<file path="config.mk">
export PLATFORM = ihp-sg13g2
export DESIGN_NAME = cp0_intr_ctrl
export DESIGN_NICKNAME = d
export VERILOG_FILES = /design/src/rtl/cp0_intr_ctrl.sv
export SDC_FILE = /design/constraint.sdc
export NUM_CORES = 1
export LEC_CHECK = 0
export BUFFER_PORTS_ARGS = -buffer_cell sg13g2_buf_4
export CORE_MARGIN = 20
export CORE_UTILIZATION = 55
export CTS_CLUSTER_SIZE = 5
export DETAILED_ROUTE_END_ITERATION = 12
export PLACE_DENSITY_LB_ADDON = 0.3
export RECOVER_POWER = 100
export SYNTH_ARGS = -nofsm -noshare
export SYNTH_HDL_FRONTEND = slang
export SYNTH_SLANG_ARGS = --single-unit
export TNS_END_PERCENT = 1
</file>
<file path="constraint.sdc">
create_clock -name clk -period 2.65 [get_ports clk]
set_clock_uncertainty 0.1 [all_clocks]
set_input_delay 0.6625 -clock clk [delete_from_list [all_inputs] [get_ports clk]]
set_output_delay 0.6625 -clock clk [all_outputs]
set_load 0.02 [all_outputs]
</file>
<file path="src/rtl/cp0_intr_ctrl.sv">
// Purpose: prioritised external-interrupt controller in front of CP0 (sync, mask, edge/level, pending, req/ack/eret).
// Latency: irq_in rising before edge k gives int_req after edge k+3; cfg writes take effect after the edge.
// Backpressure: one request outstanding; further requests are held until CP0 acks and then issues eret.
// Ports: clk/rst (async active-low), irq_in[NUM_IRQ], cfg_we/cfg_addr/cfg_wdata/cfg_rdata register port,
//        int_req/int_cause/int_ack request handshake to CP0, eret return pulse, in_service handler-active flag.
module cp0_intr_ctrl #(
  parameter int NUM_IRQ = 8,
  parameter int ID_W    = 3
) (
  input  logic               clk,
  input  logic               rst,
  input  logic [NUM_IRQ-1:0] irq_in,
  input  logic               cfg_we,
  input  logic [1:0]         cfg_addr,
  input  logic [31:0]        cfg_wdata,
  output logic [31:0]        cfg_rdata,
  output logic               int_req,
  output logic [ID_W-1:0]    int_cause,
  input  logic               int_ack,
  input  logic               eret,
  output logic               in_service
);

  localparam logic [1:0] ADDR_MASK   = 2'd0;
  localparam logic [1:0] ADDR_EDGE   = 2'd1;
  localparam logic [1:0] ADDR_PEND   = 2'd2;
  localparam logic [1:0] ADDR_STATUS = 2'd3;

  typedef enum logic [1:0] {
    ST_IDLE = 2'd0,
    ST_REQ  = 2'd1,
    ST_SVC  = 2'd2
  } state_t;

  state_t             state;
  logic [NUM_IRQ-1:0] s1, s2, s2_d;
  logic [NUM_IRQ-1:0] mask_r, edge_r, pend_r;

  logic [NUM_IRQ-1:0] rise, w1c, ack_clr, clr, pend_nxt, elig;
  logic [ID_W-1:0]    win_id;
  logic               ack_fire;

  // Only the low NUM_IRQ bits of the write data carry register content.
  logic unused_wdata;
  assign unused_wdata = ^cfg_wdata[31:NUM_IRQ];

  // Two-flop synchroniser plus one delayed copy for rising-edge detection.
  always_ff @(posedge clk or negedge rst) begin
    if (!rst) begin
      s1   <= '0;
      s2   <= '0;
      s2_d <= '0;
    end else begin
      s1   <= irq_in;
      s2   <= s1;
      s2_d <= s2;
    end
  end

  assign rise     = s2 & ~s2_d;
  assign ack_fire = (state == ST_REQ) && int_ack;
  assign w1c      = (cfg_we && cfg_addr == ADDR_PEND) ? cfg_wdata[NUM_IRQ-1:0] : '0;

  always_comb begin
    ack_clr = '0;
    if (ack_fire) ack_clr[int_cause] = 1'b1;
  end

  // Clears only touch edge-mode bits; a fresh edge in the same cycle wins
  // over the clear. Level-mode bits simply mirror the synchronised line.
  assign clr      = (w1c | ack_clr) & edge_r;
  assign pend_nxt = (edge_r & (rise | (pend_r & ~clr))) | (~edge_r & s2);
  assign elig     = pend_r & mask_r;

  // Lowest-numbered eligible line wins: scan from the top so the last hit is the lowest.
  always_comb begin
    win_id = '0;
    for (int i = NUM_IRQ - 1; i >= 0; i--) begin
      if (elig[i]) win_id = ID_W'(i);
    end
  end

  always_ff @(posedge clk or negedge rst) begin
    if (!rst) begin
      mask_r <= '0;
      edge_r <= '0;
      pend_r <= '0;
    end else begin
      pend_r <= pend_nxt;
      if (cfg_we && cfg_addr == ADDR_MASK) mask_r <= cfg_wdata[NUM_IRQ-1:0];
      if (cfg_we && cfg_addr == ADDR_EDGE) edge_r <= cfg_wdata[NUM_IRQ-1:0];
    end
  end

  // Request FSM. The cause is latched on entry to REQ and held through SVC,
  // so masking or a dropped line cannot retract an offered request.
  always_ff @(posedge clk or negedge rst) begin
    if (!rst) begin
      state      <= ST_IDLE;
      int_req    <= 1'b0;
      int_cause  <= '0;
      in_service <= 1'b0;
    end else begin
      case (state)
        ST_IDLE: begin
          if (|elig) begin
            int_cause <= win_id;
            int_req   <= 1'b1;
            state     <= ST_REQ;
          end
        end
        ST_REQ: begin
          if (int_ack) begin
            int_req    <= 1'b0;
            in_service <= 1'b1;
            state      <= ST_SVC;
          end
        end
        ST_SVC: begin
          if (eret) begin
            in_service <= 1'b0;
            state      <= ST_IDLE;
          end
        end
        default: begin
          int_req    <= 1'b0;
          in_service <= 1'b0;
          state      <= ST_IDLE;
        end
      endcase
    end
  end

  always_comb begin
    cfg_rdata = '0;
    case (cfg_addr)
      ADDR_MASK: cfg_rdata[NUM_IRQ-1:0] = mask_r;
      ADDR_EDGE: cfg_rdata[NUM_IRQ-1:0] = edge_r;
      ADDR_PEND: cfg_rdata[NUM_IRQ-1:0] = pend_r;
      ADDR_STATUS: begin
        cfg_rdata[1:0]      = state;
        cfg_rdata[2]        = in_service;
        cfg_rdata[8 +: ID_W] = int_cause;
      end
      default: cfg_rdata = '0;
    endcase
  end

endmodule
</file>
# After elaboration in Yosys (flattened, before gate mapping)
# Cells that the tools add are included.
word_totals:
  ff_bits: 55
  out_inout_bits: 37
classes:
  mux: 25
  eq_ne: 8
  bitwise_logic: 14
  n_reduce_logical: 12
  n_lt_le_gt_ge: 2
op_table:
  columns: ["op", "n"]
  rows:
  - ["$and A8 B8 Y8", 6]
  - ["$mux W3", 9]
  - ["$not A8 Y8", 3]
  - ["$or A8 B8 Y8", 3]
  - ["$mux W8", 2]
  - ["$pmux W5 S3", 1]
  - ["$pmux W3 S4", 1]
  - ["$reduce_and A3 Y1", 3]
  - ["$reduce_or A8 Y1", 1]
  - ["$eq A2 B2 Y1 const B", 3]
  - ["$mux W2", 3]
  - ["$ne A2 B2 Y1 const B", 3]
  - ["$pmux W1 S3", 2]
  - ["$pmux W2 S3", 1]
  - ["$logic_and A1 B1 Y1", 5]
  - ["$mux W1", 5]
  - ["$eq A2 B1 Y1 const B", 2]
  - ["$logic_not A2 Y1", 2]
  - ["$lt A3 B4 Y1 const B", 1]
  - ["$demux W1 S3", 1]
  - ["$ge A3 B1 Y1 const B", 1]
  - ["$not A1 Y1", 2]
  - ["$reduce_and A2 Y1", 1]

# Depth between registers and ports, before layout
# Gate-level depths: netlist of run 1.
depth:
  ltp_word: 12
  depth_mapped: 6

# Least setup slack after synthesis of run 1
# No wires, ideal clock.
synth_timing:
  path_type: "input to output"
  start: "in cfg_addr[0]"
  end: "out cfg_rdata[6]"
  required_ns: 1.887
  arrival_time_ns: 1.146
  path_buffers: 2
  path_slack_ns: 0.741
  cell_stages: 5
  cell_sequence: "buf_8 buf_2 nor2b_1 a21oi_1 o21ai_1"
synth_between:
  elab_chain_cells: 2
  elab_cells_between_ends: 4
  classes_between: "eq/ne: 2; mux: 1; reduce/logical: 1"
synth_lines:
  columns: ["item", "line", "source"]
  rows:
  - ["from (decl)", "14", "input logic [1:0] cfg_addr,"]
  - ["$eq A2 B2 Y1 (tied with other cells)", "136", "case (cfg_addr)"]
  - ["$pmux W5 S3 (*)", "136", null]
  - ["to (decl)", "16", "output logic [31:0] cfg_rdata,"]
# Mark *: on every way between the ends. The rest lies on a longest branch, timed or not.

# Worst setup path in the final report of run 1
layout_timing:
  start: "in cfg_addr[1]"
  end: "out cfg_rdata[6]"
# Same word-level chain as after synthesis.

==> flow_summary.ini, run 1 <==
[clock_tree]
cts.sinks = 55
post-cts-setup-buffers = 0
cts-buffers-inserted = 9
insertion_delay_ns = 0.23
clockBufferDepth = 2
path_clk_slew_ns = 0.05
htreeDepth = 3
ctsHoldBuffers = 0
cts_tree = done
cts_resized = 0
cts_root_buffer = buf_4

[timing]
fin_crit_sh = 0.8397
final.setup.tns_ns = 0
fmax_mhz = 449.4
drv_slew = 0
period_minus_slack_ns = 2.225
hold_violations = 0
finalSetupViolCount = 0
rsz0062_at_grt = false
drv_fanout = 0
relSlewSlack = 0.6790
worst_pin_slew_ns = 0.8048

[routing]
wire_per_inst_um = 28.60
vias_per_cell = 6.266
vias = 1648
drtIter0Drc = 94
postRouteAntennaNets = 0
routed_wl_mm = 7.523
drt-pass1-iter-count = 4
drcViolationCount = 0

[place]
io_buffers = 38
globalplace.congestion = 0.5649
dp_hpwl_mm = 5.879

[yosys]
yosysSeqAreaShare = 0.6152
ys_top_cells_by_area = dfrbpq_1 62%, mux2_1 6.6%, nand2_1 5.8%, buf_1 3.6%, a221oi_1 3.0%
yosysUniqueCellTypes = 24
synth_top_area_share = 0.6152
yosys_warnings = 1
synthesis.area_um2 = 4380
syn_area_per_cell_um2 = 20.76
ys_ff_latch = 55
synthCells = 211
synth_largest_area_cell = dfrbpq_1

[floorplan]
initial_utilization = 0.5931
pin_count = 84
core_um2 = 7385
tapCellCount = 0
fp.dieW_um = 129.2
die_h_um = 129.2
rows = 22
die_area_um2 = 16700

[grt]
grt_pass1_wl_mm = 11.96
grt_pass1_vias = 1792
antenna_found_initial = 0
grt_max_degree = 9
grt_overflow_total = 0
grt_usage = 0.06653

[critical_path]
arrival_ns = 1.46
crit_chain = buf_1 > nor2b_1 > nand2_1 > o21ai_1 > buf_1
critPathMaxFanout = 6
crit_type = primary input to primary output
critPathCaptureType = primary output
reg2reg_slack_ns = 1.48
cpMostUsedCell = buf_1
cpPeakStageDelay_ns = 0.30
crit_slowest_cell = nor2b_1
critPathRequiredTime_ns = 1.89
worstSetupStartpointType = primary input

[cells_and_area]
nets = 311
fill_cells = 356
ff_latch_area_um2 = 2694
final_cell_mix = 55 x dfrbpq_1, 35 x nand2_1, 28 x buf_1
mostFrequentLayoutCell = dfrbpq_1
multi_input_area_um2 = 1412
drive_gt1_frac = 0.08365
area.growth.synth_to_final_pct = 11.97
antennaDiodeCount = 0

[pwr]
powerDensity_nw_per_um2 = 410.4
power.leakage_nw = 180.3
ir_drop_v = 0.003303
power.total_mw = 2.013

[min_path]
hold_class = register to register

[status]
status = finished clean

[job]
cap_violations = 0
==> power breakdown <==
part	total (mW)	switching, mW	internal, mW
clock network	0.289	0.162	0.126
registers	1.37	0.0925	1.28
logic	0.354	0.204	0.151
==> cell families (layout without fill, tap and decap cells) <==
group	Yosys count	in the layout	share of synthesized area
AOI/OAI and AO/OA	45	45	0.1139
buffers and inverters	29	61	0.05841
DFF	55	55	0.6152
muxes	19	19	0.09238
other	1	21	0.001657
and+or+nand+nor	62	62	0.1185
==> per-stage QoR <==
stage / std cells / setup slack [ns] / hold slack, ns / area, um2 / util
2_1_floorplan: 231 / 0.7413 / 0.08358 / 4525 / -
3_3_place_gp: 253 / 0.5568 / 0.08385 / 4910 / 0.6649
3_5_place_dp: 253 / 0.5692 / 0.08422 / 4910 / 0.6649
4_1_cts: 263 / 0.5673 / 0.09719 / 5046 / 0.6833
5_1_grt: 263 / 0.3499 / 0.09993 / 4904 / 0.6641
6_report: 263 / 0.4247 / 0.09554 / 4904 / 0.6641
==> per-layer routing <==
metal,vias up,track usage,wire [um]
Metal5,-,0,5
Metal4,4,0.002282,181
Metal3,36,0.1080,3383
Metal2,754,0.1623,3952
Metal1,854,-,-
==> worst paths after layout <==
path / cells past startpoint / to / startpoint
setup / recovery: 5 / cfg_rdata[6] / cfg_addr[1]
hold / removal: 0 / s2[5] / s1[5]
setup reg to reg: 4 / pend_r[6] / state[0]
hold reg to reg: 0 / s2[5] / s1[5]
max in group asynchronous: 3 / state[0] / rst
min in group asynchronous: 1 / mask_r[1] / rst
==> registers in the layout, summed over array words and instances, names as in the netlist <==
| register | count |
|---|---|
| s2 | 8 |
| int_req | 1 |
| in_service | 1 |
| pend_r | 8 |
| int_cause | 3 |
| state | 2 |
| s2_d | 8 |
| edge_r | 8 |
| s1 | 8 |
| mask_r | 8 |
==> final cells by class <==
cell class              count  share of cell area
tie cells                  21             0.03108
clock inverters             1            0.001110
repair buffers             48              0.1006
inverters                   3            0.003330
flip-flops and latches     55              0.5494
clock buffers               9             0.02664
multi-input cells         126              0.2878
==> worst max-delay path, delay by kind of cell <==
| kind | cells | cell delay (ns) |
|---|---|---|
| AOI/OAI and AO/OA | 1 | 0.06 |
| buffers and inverters | 2 | 0.32 |
| and+or+nand+nor | 2 | 0.42 |
==> Yosys cell counts <==
library cell and count:
a21o_1 9, a21oi_1 11, a221oi_1 9, a22oi_1 5
and2_1 7, buf_1 22, buf_2 1, buf_8 3
dfrbpq_1 55, inv_1 3, mux2_1 16, mux4_1 3
nand2_1 35, nand2b_1 1, nand3_1 1, nand3b_1 2
nand4_1 2, nor2_1 3, nor2_2 2, nor2b_1 7
nor2b_2 1, nor3_2 1, o21ai_1 11, tielo 1
No activity file was read; power rests on OpenSTA's default activity.
==> run 2: changes to the inputs <==
--- a/config.mk
+++ b/config.mk
@@ -7,7 +7,7 @@
 export LEC_CHECK = 0
 export BUFFER_PORTS_ARGS = -buffer_cell sg13g2_buf_4
 export CORE_MARGIN = 20
-export CORE_UTILIZATION = 55
+export CORE_UTILIZATION = 51
 export CTS_CLUSTER_SIZE = 5
 export DETAILED_ROUTE_END_ITERATION = 12
 export PLACE_DENSITY_LB_ADDON = 0.3
==> constraint.sdc (replaced) <==
create_clock -name clk -period 2.1 [get_ports clk]
set_clock_uncertainty 0.1 [all_clocks]
set_input_delay 0.525 -clock clk [delete_from_list [all_inputs] [get_ports clk]]
set_output_delay 0.525 -clock clk [all_outputs]
set_load 0.02 [all_outputs]
==> flow_summary.ini, run 2 (synthesized netlist as in run 1, its figures left out) <==
[status]
status = finished clean

[clock_tree]
cts_resized = 0
cts_tree = done
post-cts-setup-buffers = 0
ctsHoldBuffers = 0
cts.sinks = 55
clockBufferDepth = 2
cts-buffers-inserted = 9
htreeDepth = 3
path_clk_slew_ns = 0.05
cts_root_buffer = buf_4
insertion_delay_ns = 0.24

[place]
io_buffers = 38
dp_hpwl_mm = 5.866
placed_area_um2 = 4933
place_ws_ns = 0.3480
globalplace.congestion = 0.5412

[routing]
postRouteAntennaNets = 0
drt-pass1-iter-count = 4
routed_wl_mm = 7.497
wire_per_inst_um = 28.29
vias = 1599
drtIter0Drc = 89
vias_per_cell = 6.034
drcViolationCount = 0

[pwr]
ir_drop_v = 0.005091
powerDensity_nw_per_um2 = 516.9
power.total_mw = 2.546
power.leakage_nw = 217.1

[cells_and_area]
drive_gt1_frac = 0.08679
nets = 313
antennaDiodeCount = 0
mostFrequentLayoutCell = dfrbpq_1
stdcell_area_um2 = 4926
area.growth.synth_to_final_pct = 12.47
final_cell_mix = 55 x dfrbpq_1, 35 x nand2_1, 29 x buf_1

[floorplan]
initial_utilization = 0.5466
fp.dieW_um = 132.7
core_um2 = 8012
tapCellCount = 0
pin_count = 84
rows = 23
die_h_um = 132.7
die_area_um2 = 17600

[timing]
fin_hold_ws_ns = 0.09701
relSlewSlack = 0.6751
rsz0062_at_grt = false
fmax_mhz = 523.6
setup_ws_ns = 0.1900
finalSetupViolCount = 0
drv_slew = 0
worst_pin_slew_ns = 0.8146
period_minus_slack_ns = 1.910
hold_violations = 0
final.setup.tns_ns = 0
drv_fanout = 0
fin_crit_sh = 0.9095

[critical_path]
arrival_ns = 1.28
crit_type = primary input to primary output
critPathCaptureType = primary output
critPathRequiredTime_ns = 1.47
worstSetupStartpointType = primary input
critPathMaxFanout = 8

[grt]
grt_pass1_wl_mm = 11.70
grt_usage = 0.06146
grt_pass1_vias = 1697
grt_max_degree = 9
grt_overflow_total = 0
antenna_found_initial = 0

[job]
cap_violations = 0

[min_path]
hold_class = register to register
==> run 2: final cells by class <==
type	instances	area [um2]
Clock buffer	9	130.6
Clock inverter	1	5.443
Fill cell	417	3086
Inverter	3	16.33
Multi-Input combinational cell	126	1412
Sequential cell	55	2694
Tie cell	21	152.4
Timing Repair Buffer	50	515.3
==> run 2: stage by stage <==
stage	cells	util
after floorplan	231	-
after global placement	255	0.6157
after detailed placement	255	0.6157
after CTS	265	0.6327
after global routing	265	0.6148
final	265	0.6148
==> run 2: layer usage <==
layer / wire length, um / GRT usage / part of all wire / vias to the layer above
Metal1: - / - / - / 855
Metal2: 3987 / 0.1551 / 0.53 / 722
Metal3: 3404 / 0.09778 / 0.45 / 22
Metal4: 105 / 0 / 0.014 / 0
Metal5: 0 / 0 / 0 / -
==> run 2: critical path, stage by stage <==
cell and delay [ns]:
buf_1 0.10, buf_1 0.24, mux4_1 0.29, buf_1 0.12
==> run 2: final timing paths <==
kind / startpoint / endpoint / slack [ns] / cells past startpoint
max in group asynchronous: rst / s2_d[6] / 1.02 / 3
max: cfg_addr[1] / cfg_rdata[2] / 0.19 / 4
min in group asynchronous: rst / mask_r[1] / 0.58 / 2
min reg2reg: s1[7] / s2[7] / 0.1 / 0
max reg2reg: state[0] / pend_r[6] / 0.98 / 4
min: s1[7] / s2[7] / 0.1 / 0
==> run 2: where the power goes <==
group | internal, mW | switching [mW]
logic | 0.191 | 0.252
registers | 1.61 | 0.117
clock network | 0.159 | 0.216
==> run 3: changes to the inputs <==
--- a/config.mk
+++ b/config.mk
@@ -10,6 +10,8 @@
 export CORE_UTILIZATION = 51
 export CTS_CLUSTER_SIZE = 5
 export DETAILED_ROUTE_END_ITERATION = 12
+export GPL_ROUTABILITY_DRIVEN = 1
+export MAX_ROUTING_LAYER = Metal4
 export PLACE_DENSITY_LB_ADDON = 0.3
 export RECOVER_POWER = 100
 export SYNTH_ARGS = -nofsm -noshare
==> constraint.sdc (replaced) <==
create_clock -name clk -period 2.1 [get_ports clk]
set_clock_uncertainty 0.1 [all_clocks]
set_input_delay 0.315 -clock clk [delete_from_list [all_inputs] [get_ports clk]]
set_output_delay 0.315 -clock clk [all_outputs]
set_load 0.02 [all_outputs]
==> flow_summary.ini, run 3 (synthesized netlist as in run 1, its figures left out) <==
[timing]
relSlewSlack = 0.6920
period_minus_slack_ns = 1.598
fin_crit_sh = 0.7612
drv_fanout = 0
final.setup.tns_ns = 0
fin_hold_ws_ns = 0.09723
fmax_mhz = 625.6
hold_violations = 0
setup_ws_ns = 0.5016
drv_slew = 0
worst_pin_slew_ns = 0.7722
rsz0062_at_grt = false
finalSetupViolCount = 0

[routing]
drtIter0Drc = 61
vias_per_cell = 5.992
wire_per_inst_um = 28.38
postRouteAntennaNets = 0
drcViolationCount = 0
routed_wl_mm = 7.520
drt-pass1-iter-count = 4
vias = 1588

[place]
place_ws_ns = 0.6634
globalplace.congestion = 0.6723
io_buffers = 38
dp_hpwl_mm = 5.970
dpl.cell_count = 255

[critical_path]
critPathRequiredTime_ns = 1.68
arrival_ns = 1.18
worstSetupStartpointType = primary input
critPathMaxFanout = 8
critPathCaptureType = primary output
crit_type = primary input to primary output

[clock_tree]
path_clk_slew_ns = 0.05
cts_tree = done
cts.sinks = 55
cts_root_buffer = buf_4
cts_resized = 0
insertion_delay_ns = 0.23
clockBufferDepth = 2
cts-buffers-inserted = 9
ctsHoldBuffers = 0
htreeDepth = 3
post-cts-setup-buffers = 0

[grt]
grt_pass1_wl_mm = 11.67
grt_max_degree = 9
antenna_found_initial = 0
grt_usage = 0.08555
grt_pass1_vias = 1704
grt_overflow_total = 0

[cells_and_area]
area.growth.synth_to_final_pct = 12.30
final_cell_mix = 55 x dfrbpq_1, 35 x nand2_1, 30 x buf_1
drive_gt1_frac = 0.08679
mostFrequentLayoutCell = dfrbpq_1
nets = 313
final_cell_count_no_fill = 265
antennaDiodeCount = 0

[floorplan]
fp.dieW_um = 132.7
rows = 23
core_um2 = 8012
pin_count = 84
die_area_um2 = 17600
tapCellCount = 0
initial_utilization = 0.5466
die_h_um = 132.7

[pwr]
powerDensity_nw_per_um2 = 515.9
ir_drop_v = 0.005031
power.leakage_nw = 218.2

[min_path]
hold_class = register to register

[status]
status = finished clean

[job]
cap_violations = 0
==> run 3: cell count changes in the layout (fill, tap and decap cells not counted), sizes merged <==
cell / before / now
buf: 50 / 51
dlygate4sd2: 9 / 8
==> run 3: final timing paths <==
kind                             start      endpoint  slack (ns)  cells past startpoint
max                        cfg_addr[0]  cfg_rdata[4]        0.50                      6
min in group asynchronous          rst     mask_r[3]        0.31                      1
max reg2reg                   state[1]     pend_r[6]        1.01                      4
min                              s1[7]         s2[7]         0.1                      0
max in group asynchronous          rst     edge_r[5]        1.10                      3
min reg2reg                      s1[7]         s2[7]         0.1                      0
==> run 3: final cells by class <==
class / count / area [um2]
fill: 407 / 3094
clock buffer: 9 / 130.6
timing repair buffer: 50 / 508.0
inverter: 3 / 16.33
clock inverter: 1 / 5.443
sequential: 55 / 2694
tie: 21 / 152.4
multi-input combinational: 126 / 1412
==> run 3: metal layers <==
| layer | track usage | part of all wire | up-vias | wire [um] |
|---|---|---|---|---|
| Metal1 | - | - | 863 | - |
| Metal2 | 0.1546 | 0.54 | 696 | 4026 |
| Metal3 | 0.09798 | 0.44 | 29 | 3320 |
| Metal4 | 0 | 0.023 | 0 | 173 |
| Metal5 | - | 0 | - | 0 |
==> run 3: critical path, stage by stage <==
cell	delay, ns
buf_1	0.13
buf_1	0.17
nor2b_1	0.25
nand2_1	0.10
o21ai_1	0.06
buf_1	0.15
==> run 3: per-stage QoR <==
| stage | utilization | area, um2 | total power [mW] |
|---|---|---|---|
| 4_1_cts | 0.6318 | 5062 | 2.616 |
| 5_1_grt | 0.6139 | 4919 | 2.652 |
| 2_1_floorplan | - | 4525 | 2.027 |
| 3_3_place_gp | 0.6148 | 4926 | 2.234 |
| 3_5_place_dp | 0.6148 | 4926 | 2.252 |
| 6_report | 0.6139 | 4919 | 2.538 |
==> run 3: report_power, final <==
group | internal [mW] | switching (mW)
sequential | 1.61 | 0.116
combinational | 0.190 | 0.254
clock | 0.159 | 0.206
